--- src/rtl/alu_pkg.sv ---
// alu_pkg: shared encodings and state type for the ALU sequencing controller
package alu_pkg;
    localparam int WIDTH = 16;
    localparam logic [2:0] FN_AND = 3'b000;
    localparam logic [2:0] FN_OR  = 3'b001;
    localparam logic [2:0] FN_XOR = 3'b010;
    localparam logic [2:0] FN_ADD = 3'b011;
    localparam logic [2:0] FN_SUB = 3'b100;
    localparam logic [2:0] FN_SLT = 3'b101;
    localparam logic [2:0] FN_SLL = 3'b110;
    localparam logic [2:0] FN_CMP = 3'b111;
    localparam logic [2:0] OP_AND = 3'd0;
    localparam logic [2:0] OP_OR  = 3'd1;
    localparam logic [2:0] OP_XOR = 3'd2;
    localparam logic [2:0] OP_ADD = 3'd3;
    typedef enum logic [1:0] {IDLE, EXEC, SHIFT, DONE} state_t;
endpackage

--- src/rtl/alu_flamujt.sv ---
// alu_flamujt: combinational Z/C/V/N generator from the ALU adder outputs
module alu_flamujt
    import alu_pkg::*;
#(
    parameter int WIDTH = alu_pkg::WIDTH
) (
    input  logic             a_msb_i,
    input  logic             b_msb_i,
    input  logic [WIDTH-1:0] sum_i,
    input  logic             carry_i,
    input  logic [2:0]       funct_i,
    output logic             z_o,
    output logic             c_o,
    output logic             v_o,
    output logic             n_o
);
    logic v_raw, arith, slt;
    // SLT reports Z/N of its 0/1 result; logic ops and SLL never overflow
    always_comb begin
        v_raw = (a_msb_i == b_msb_i) & (sum_i[WIDTH-1] != a_msb_i);
        arith = funct_i inside {FN_ADD, FN_SUB, FN_SLT, FN_CMP};
        slt   = funct_i == FN_SLT;
        v_o   = arith ? v_raw : 1'b0;
        c_o   = carry_i;
        n_o   = slt ? 1'b0 : sum_i[WIDTH-1];
        z_o   = slt ? ~(sum_i[WIDTH-1] ^ v_raw) : (sum_i == '0);
    end
endmodule

--- src/rtl/alu_kontrolli.sv ---
// alu_kontrolli: sequencing controller for the 16-slice ALU; SLL support needs ALU_SHIFT_EN
module alu_kontrolli
    import alu_pkg::*;
#(
    parameter int WIDTH = alu_pkg::WIDTH
`ifdef ALU_SHIFT_EN
    ,
    parameter int SHCNT_W = 4
`endif
) (
    input  logic             Clock,
    input  logic             ResetN,
    input  logic             InValid,
    output logic             InReady,
    input  logic [2:0]       Funct,
    input  logic [WIDTH-1:0] OpA,
    input  logic [WIDTH-1:0] OpB,
    output logic [WIDTH-1:0] AluA,
    output logic [WIDTH-1:0] AluB,
    output logic [2:0]       AluOp,
    output logic             AluBInvert,
    output logic             AluCin,
    input  logic [WIDTH-1:0] AluResult,
    input  logic             AluCarryOut,
    output logic             OutValid,
    input  logic             OutReady,
    output logic [WIDTH-1:0] Result,
    output logic             WriteEn,
    output logic             Zero,
    output logic             Carry,
    output logic             Overflow,
    output logic             Negative
);
    state_t state_q, state_d;
    logic [2:0] funct_q, funct_d;
    logic [WIDTH-1:0] a_q, a_d, b_q, b_d, result_q, result_d;
    logic [3:0] flags_q, flags_d;
    logic we_q, we_d, sub_op, z, c, v, n;
    logic [WIDTH-1:0] b_eff;
`ifdef ALU_SHIFT_EN
    logic [SHCNT_W-1:0] cnt_q, cnt_d;
`endif

    assign sub_op = funct_q[2] & (funct_q != FN_SLL);
    assign b_eff = AluBInvert ? ~AluB : AluB;
    assign InReady = state_q == IDLE;
    assign OutValid = state_q == DONE;
    assign Result = result_q;
    assign WriteEn = we_q;
    assign {Zero, Carry, Overflow, Negative} = flags_q;

    // ALU control lines; SUB/SLT/CMP become A + ~B + 1, the shifter doubles a_q
    always_comb begin
        AluA = '0;
        AluB = '0;
        AluOp = OP_AND;
        AluBInvert = 1'b0;
        AluCin = 1'b0;
        if (state_q == EXEC) begin
            AluA = a_q;
            AluB = b_q;
            AluOp = funct_q[2] ? OP_ADD : funct_q;
            AluBInvert = sub_op;
            AluCin = sub_op;
        end
`ifdef ALU_SHIFT_EN
        if (state_q == SHIFT) begin
            AluA = a_q;
            AluB = a_q;
            AluOp = OP_ADD;
        end
`endif
    end

    alu_flamujt #(.WIDTH(WIDTH)) u_flags (
        .a_msb_i(AluA[WIDTH-1]),
        .b_msb_i(b_eff[WIDTH-1]),
        .sum_i(AluResult),
        .carry_i(AluCarryOut),
        .funct_i(funct_q),
        .z_o(z),
        .c_o(c),
        .v_o(v),
        .n_o(n)
    );

    // next state; a_q doubles as the shift accumulator
    always_comb begin
        state_d = state_q;
        funct_d = funct_q;
        a_d = a_q;
        b_d = b_q;
        result_d = result_q;
        flags_d = flags_q;
        we_d = we_q;
`ifdef ALU_SHIFT_EN
        cnt_d = cnt_q;
`endif
        case (state_q)
            IDLE: if (InValid) begin
                funct_d = Funct;
                a_d = OpA;
                b_d = OpB;
                state_d = EXEC;
            end
            EXEC: begin
                state_d = DONE;
                result_d = (funct_q == FN_SLT) ? {{(WIDTH-1){1'b0}}, AluResult[WIDTH-1] ^ v} : AluResult;
                flags_d = {z, c, v, n};
                we_d = funct_q != FN_CMP;
                if (funct_q == FN_SLL) begin
`ifdef ALU_SHIFT_EN
                    result_d = a_q;
                    flags_d = {a_q == '0, 2'b00, a_q[WIDTH-1]};
                    we_d = 1'b1;
                    cnt_d = b_q[SHCNT_W-1:0];
                    if (b_q[SHCNT_W-1:0] != '0) state_d = SHIFT;
`else
                    result_d = '0;
                    flags_d = '0;
                    we_d = 1'b0;
`endif
                end
            end
`ifdef ALU_SHIFT_EN
            SHIFT: begin
                a_d = AluResult;
                cnt_d = cnt_q - SHCNT_W'(1);
                result_d = AluResult;
                flags_d = {z, c, v, n};
                we_d = 1'b1;
                if (cnt_q == SHCNT_W'(1)) state_d = DONE;
            end
`endif
            DONE: if (OutReady) state_d = IDLE;
            default: state_d = IDLE;
        endcase
    end

    // state and datapath registers
    always_ff @(posedge Clock or negedge ResetN) begin
        if (!ResetN) begin
            state_q <= IDLE;
            funct_q <= '0;
            a_q <= '0;
            b_q <= '0;
            result_q <= '0;
            flags_q <= '0;
            we_q <= 1'b0;
`ifdef ALU_SHIFT_EN
            cnt_q <= '0;
`endif
        end else begin
            state_q <= state_d;
            funct_q <= funct_d;
            a_q <= a_d;
            b_q <= b_d;
            result_q <= result_d;
            flags_q <= flags_d;
            we_q <= we_d;
`ifdef ALU_SHIFT_EN
            cnt_q <= cnt_d;
`endif
        end
    end
endmodule

--- config.mk ---
export PLATFORM = ihp-sg13g2
export DESIGN_NAME = alu_kontrolli
export DESIGN_NICKNAME = d
export VERILOG_FILES = /design/src/rtl/alu_pkg.sv /design/src/rtl/alu_flamujt.sv /design/src/rtl/alu_kontrolli.sv
export SDC_FILE = /design/constraint.sdc
export NUM_CORES = 1
export LEC_CHECK = 0
export BUFFER_PORTS_ARGS = -buffer_cell sg13g2_buf_2
export CAP_MARGIN = 20
export CORE_MARGIN = 20
export CORE_UTILIZATION = 45
export DETAILED_ROUTE_END_ITERATION = 8
export GPL_ROUTABILITY_DRIVEN = 0
export HOLD_SLACK_MARGIN = 0.12
export PLACE_DENSITY = 0.84
export SLEW_MARGIN = 20
export SYNTH_ARGS = -nofsm -noshare
export SYNTH_HDL_FRONTEND = slang
export SYNTH_SLANG_ARGS = --single-unit
export TNS_END_PERCENT = 5
--- constraint.sdc ---
create_clock -name Clock -period 1.1 [get_ports Clock]
set_clock_uncertainty 0.1 [all_clocks]
set_input_delay 0.22 -clock Clock [delete_from_list [all_inputs] [get_ports Clock]]
set_output_delay 0.22 -clock Clock [all_outputs]
set_load 0.01 [all_outputs]
==> impl_metrics.tcl, run 1 <==
set metrics [dict create \
    wire_per_inst_um 28.4 \
    rsz0062_at_grt "true" \
    period_share_pct 124 \
    final_nets 502 \
    worst-r2r-cell-count 7 \
    clk_pin_slew_ps 30 \
    cts_buffers 17 \
    core_area_um2 10100 \
    drtIter0Drc 130 \
    syn_nets 286 \
    ant_nets 0 \
    setup_viol 66 \
    yosysSeqAreaShare_pct 58.3 \
    num_rows 26 \
    synth_top_area_share_pct 58.3 \
    min_period_ps 1360 \
    synth_mux_area_share_pct 12.9 \
    first_global_vias 2587 \
    synth.top_cells.by_area "dfrbpq_1 58%, mux2_1 12%, and2_1 6.1%" \
    violations "fanout limit, setup timing" \
    synth_compound_area_share_pct 7.90 \
    critPathBufInv 4 \
    hpwl_um 8490 \
    hold_viol 0 \
    critPathMaxFanout 8 \
    dp_slack_ps -24.1 \
    irDropWorstVdd_v 0.0140 \
    netlist_instances 230 \
    cp.required_ps 780 \
    grt_usage_pct 8.70 \
    grt_max_degree 17 \
    cts_sinks 57 \
    drive_gt1_share_pct 37.3 \
    overflow 0 \
    drt_wl_total_um 12800 \
    vias_per_cell 5.38 \
    synthXorXnorAreaFrac_pct 0.606 \
    min_path_cells 2 \
    ys_types 28 \
    synthSimpleGateAreaFrac_pct 11.6 \
    antenna_found_initial 0 \
    synth.largest_area_cell "dfrbpq_1" \
    clk_latency_ps 330 \
    grt_pass1_wl_um 18700 \
    antenna_cells 0 \
    nWellTaps 0 \
    endpoint_kind "output pin" \
    io_buffers 114 \
    ys_ff_latch 57 \
    area_delta_synth_final_pct 56.9 \
    ys_warn_count 1 \
    tritoncts "done" \
    die_w_um 143 \
    nFillCells 376 \
    crit_cells 6 \
    drv_fanout 1 \
    path_cells "inv_4, nor2_2, buf_8, buf_16, and2_1, buf_2" \
    hp-class "reg2reg" \
    pwr_density_cell_nw_per_um2 1320 \
    num_vias 2428 \
    tightest_slew_ps 236 \
    clock_tree.buffer_depth 2 \
    place_area_um2 5910 \
    cp_top_family "buffers and inverters" \
    final_cell_area_um2 7520 \
    drv_cap 0 \
    critical_path_class "reg2out" \
    initial_core_util_pct 47.5 \
    status "complete, but fails checks" \
    synth_comb_area_leader "multiplexers" \
    start_kind "flop" \
    crit_slowest_cell "dfrbpq_2" \
    drc_errors 0 \
    die-area_um2 20500 \
    io_pins 116 \
    drt_pre_antenna_iters 4 \
    slew_headroom_pct 90.6 \
    cts_root_buf "buf_4" \
    h-tree-depth 4 \
    setup_ws_ps -259 \
    fmax_ghz 0.736 \
    finalMaxSlewViolations 0 \
    fp.dieH_um 143 \
    p_leak_uw 0.249 \
    slowest_delay_ps 200 \
    syn_area_um2 4790 \
    synth.avg_cell_area_um2 20.8 \
    final_core_util_pct 74.5 \
    arrival_ps 1040 \
]
==> sequential cells by signal, summed over array words and instances (netlist names) <==
name,flops
a_q,16
WriteEn,1
flags_q,4
Result,15
funct_q,3
b_q,16
state_q,2
==> cell usage after synthesis <==
cell type  count
nor2_1         5
buf_4          2
and4_1         1
or2_1          2
nand2b_1       6
a22oi_1       19
tielo          1
xnor2_1        1
buf_2          1
mux2_2         1
nor3_1         1
and2_1        32
buf_1          7
dfrbpq_1      57
o21ai_1       12
inv_1         20
a21o_1         1
nor2_2         1
mux2_1        33
a21oi_2        1
nor2b_2        1
xor2_1         1
nand4_1        1
nand2_1        4
nand3b_1       2
nor4_1         4
a21oi_1        4
buf_8          9
==> routing by layer <==
layer	up-vias	share of wire [%]	wire length (um)	GRT usage (%)
Metal5	-	0.031	4	0
Metal2	1118	55	7100	22.8
Metal1	1260	-	-	-
Metal4	2	2.7	349	0
Metal3	48	42	5350	13.2
==> final timing paths <==
kind                            start    endpoint  slack [ps]
max                        state_q[0]    AluB[14]        -260
max in group asynchronous      ResetN  Result[10]         190
min in group asynchronous      ResetN      a_q[3]         350
min reg2reg                flags_q[2]  flags_q[2]         200
max reg2reg                state_q[1]      b_q[3]         -50
min                        flags_q[2]  flags_q[2]         200
==> placed cells by master, fill, tap and decap left out <==
| cell type | count |
|---|---|
| mux2_2 | 1 |
| nor2_2 | 2 |
| dlygate4sd3_1 | 55 |
| nand2_1 | 4 |
| nand3b_1 | 2 |
| a21o_1 | 1 |
| xnor2_1 | 1 |
| o21ai_1 | 12 |
| a21oi_1 | 4 |
| and2_1 | 32 |
| nand2b_2 | 2 |
| inv_4 | 1 |
| nor3_1 | 1 |
| buf_4 | 4 |
| nand2b_1 | 4 |
| dfrbpq_2 | 3 |
| buf_2 | 125 |
| nor4_2 | 1 |
| buf_1 | 22 |
| buf_8 | 24 |
| and4_1 | 1 |
| mux2_1 | 33 |
| or2_1 | 2 |
| buf_16 | 3 |
| nor2_1 | 4 |
| nor2b_2 | 1 |
| dfrbpq_1 | 54 |
| tielo | 1 |
| a22oi_1 | 19 |
| nor4_1 | 3 |
| nand4_1 | 1 |
| inv_1 | 26 |
| a21oi_2 | 1 |
| xor2_1 | 1 |
==> logic make-up (layout without fill, tap and decap cells) <==
logic type	Yosys count	count (layout)
AO/OA/AOI/OAI	37	37
XOR/XNOR	2	2
buffers and inverters	39	260
flip-flops	57	57
multiplexers	34	34
other	1	1
AND/OR/NAND/NOR	60	60
==> tightest hold or removal path, stage by stage, from the launching register on <==
cell	delay, ps
dfrbpq_1	180
nand2_1	40
o21ai_1	40
==> power by group <==
group	switching (uW)	internal, uW	total [uW]
Combinational	1520	2030	3560
Sequential	415	4220	4640
Clock	622	1110	1730
Total	2560	7370	9930
==> layout make-up <==
class	count	area [um2]	share of cell area [%]
timing repair buffer	216	2560	34.1
inverter	20	114	1.52
clock inverter	7	38.1	0.507
tie	1	7.26	0.0965
clock buffer	17	392	5.21
multi-input combinational	133	1610	21.4
sequential	57	2800	37.2
==> stage by stage <==
stage | power, uW | hold WS (ps) | std cells | setup TNS, ps
2_1_floorplan | 6460 | 187 | 230 | 0
3_3_place_gp | 7530 | 173 | 360 | 0
3_5_place_dp | 7630 | 177 | 360 | -270
4_1_cts | 9790 | 206 | 448 | -8530
5_1_grt | 10400 | 224 | 451 | -14520
6_report | 9930 | 197 | 451 | -8650
==> timing repair <==
action / 4_1_cts / 5_1_grt
hold buffers: 55 / 0
endpoints found under the setup margin: 41 / 90
pin swaps: 5 / 0
setup buffers: 9 / 3
resized for setup: 18 / 9
cloned: 0 / 0
hold endpoints to repair: 58 / 0
(Power assumes the default switching activity.)
==> inputs of run 2 (changes only) <==
--- a/config.mk
+++ b/config.mk
@@ -17,4 +17,3 @@
 export SYNTH_ARGS = -nofsm -noshare
 export SYNTH_HDL_FRONTEND = slang
 export SYNTH_SLANG_ARGS = --single-unit
-export TNS_END_PERCENT = 5
==> run 2 against run 1 <==
Net effect: the flow still finishes with violations (fanout limit, setup timing); first-iteration DRC count down 5.4%; power up 3.1%; global-route usage down 0.10 points; clock power about the same; largest cell class unchanged; cell area up 3.1%; flip-flop and latch count unchanged; die area unchanged; non-clock buffer count up 11; worst setup slack worse by 2.7 ps; final cell count up 2.4%; clock-buffer cell count unchanged; utilization up 2.3 points.
==> impl_metrics.tcl, run 2 (same netlist as run 1, synthesis figures left out) <==
set metrics [dict create \
    status "complete, but fails checks" \
    violations "fanout limit, setup timing" \
    die_w_um 143 \
    finalMaxSlewViolations 0 \
    core_area_um2 10100 \
    setup_viol 92 \
    vias_per_cell 5.36 \
    grt_pass1_wl_um 18700 \
    p_leak_uw 0.243 \
    critPathMaxFanout 8 \
    min_path_cells 2 \
    area_delta_synth_final_pct 61.8 \
    fp.dieH_um 143 \
    hp-class "reg2reg" \
    irDropWorstVdd_v 0.0123 \
    drt_wl_total_um 13100 \
    final_common_cell "buf_2" \
    endpoint_kind "output pin" \
    slowest_delay_ps 200 \
    ant_nets 0 \
    drive_gt1_share_pct 38.5 \
    arrival_ps 1040 \
    worst-r2r-cell-count 8 \
    numPlacedInstances 360 \
    grt_usage_pct 8.60 \
    final_cells 462 \
    final_nets 513 \
    num_rows 26 \
    hold_viol 0 \
    first_global_vias 2621 \
    final_core_util_pct 76.8 \
    clk_pin_slew_ps 30 \
    cts_root_buf "buf_4" \
    cts_sinks 57 \
    pwr_density_cell_nw_per_um2 1320 \
    clock_tree.buffer_depth 2 \
    power_uw 10200 \
    die-area_um2 20500 \
    drv_fanout 1 \
    overflow 0 \
    wire_per_inst_um 28.3 \
    cts_buffers 17 \
    io_buffers 114 \
    grt_max_degree 17 \
    num_vias 2478 \
    h-tree-depth 4 \
    antenna_found_initial 0 \
    critical_path_class "reg2out" \
    cp.required_ps 780 \
    rsz0062_at_grt "true" \
    hold_slack_ps 200 \
    antenna_cells 0 \
    drc_errors 0 \
    nFillCells 348 \
    final_cell_mix "124 x buf_2, 55 x dlygate4sd3_1, 54 x dfrbpq_1" \
    drv_cap 0 \
    period_share_pct 124 \
    timing.setup.tns_ps -13580 \
    crit_slowest_cell "dfrbpq_2" \
    drt_pre_antenna_iters 4 \
    io_pins 116 \
    setup_ws_ps -261 \
    tritoncts "done" \
    fmax_ghz 0.735 \
    clk_latency_ps 330 \
    nWellTaps 0 \
    tightest_slew_ps 245 \
    path_cells "inv_4, nor2_2, buf_8, buf_16, and2_1, buf_2" \
    drtIter0Drc 123 \
    initial_core_util_pct 47.5 \
    hpwl_um 8490 \
    slew_headroom_pct 90.2 \
    min_period_ps 1360 \
    start_kind "flop" \
]
run 2: final cells by class:
| class | instances | area (um2) | area share [%] |
|---|---|---|---|
| clock buffers | 17 | 392 | 5.06 |
| repair buffers | 227 | 2780 | 35.9 |
| multi-input cells | 133 | 1620 | 20.9 |
| flip-flops and latches | 57 | 2800 | 36.1 |
| inverters | 20 | 114 | 1.47 |
| tie cells | 1 | 7.26 | 0.0936 |
| clock inverters | 7 | 38.1 | 0.492 |
run 2: repair_timing:
item,in CTS,in global routing
setup buffers,12,13
gates resized for setup,20,24
hold endpoints to repair,58,0
hold buffers,55,0
setup endpoints to repair,41,90
pin swaps,7,26
run 2: where the power goes:
group	switching, uW	internal [uW]
Combinational	1620	2240
Clock	625	1110
Sequential	416	4220
run 2: path summary, 6_finish.rpt:
check,startpoint,endpoint,slack (ps)
min in group asynchronous,ResetN,a_q[3],360
max in group asynchronous,ResetN,Result[10],180
worst max register to register,state_q[1],funct_q[0],-130
worst max-delay path,state_q[0],AluA[2],-260
worst min-delay path,flags_q[2],flags_q[2],200
worst min register to register,flags_q[2],flags_q[2],200
run 2: per-stage QoR:
step | setup WS (ps) | cell area (um2)
floorplan | 73.3 | 4790
global placement | 8.44 | 5910
detailed placement | -24.1 | 5910
CTS | -262 | 7440
global route | -319 | 7750
finish | -261 | 7750
run 2: metal layers:
metal,wire [um],track usage (%),part of all wire [%],vias to the layer above
Metal1,-,-,-,1281
Metal2,7330,22.5,56,1153
Metal3,5470,13.0,42,44
Metal4,285,0,2.2,0
Metal5,0,0,0,-
run 2: worst max-delay path, delay by kind of cell, from the launching register on:
kind | cells | cell delay (ps)
buf+inv | 4 | 310
flops | 1 | 200
simple gates | 2 | 200
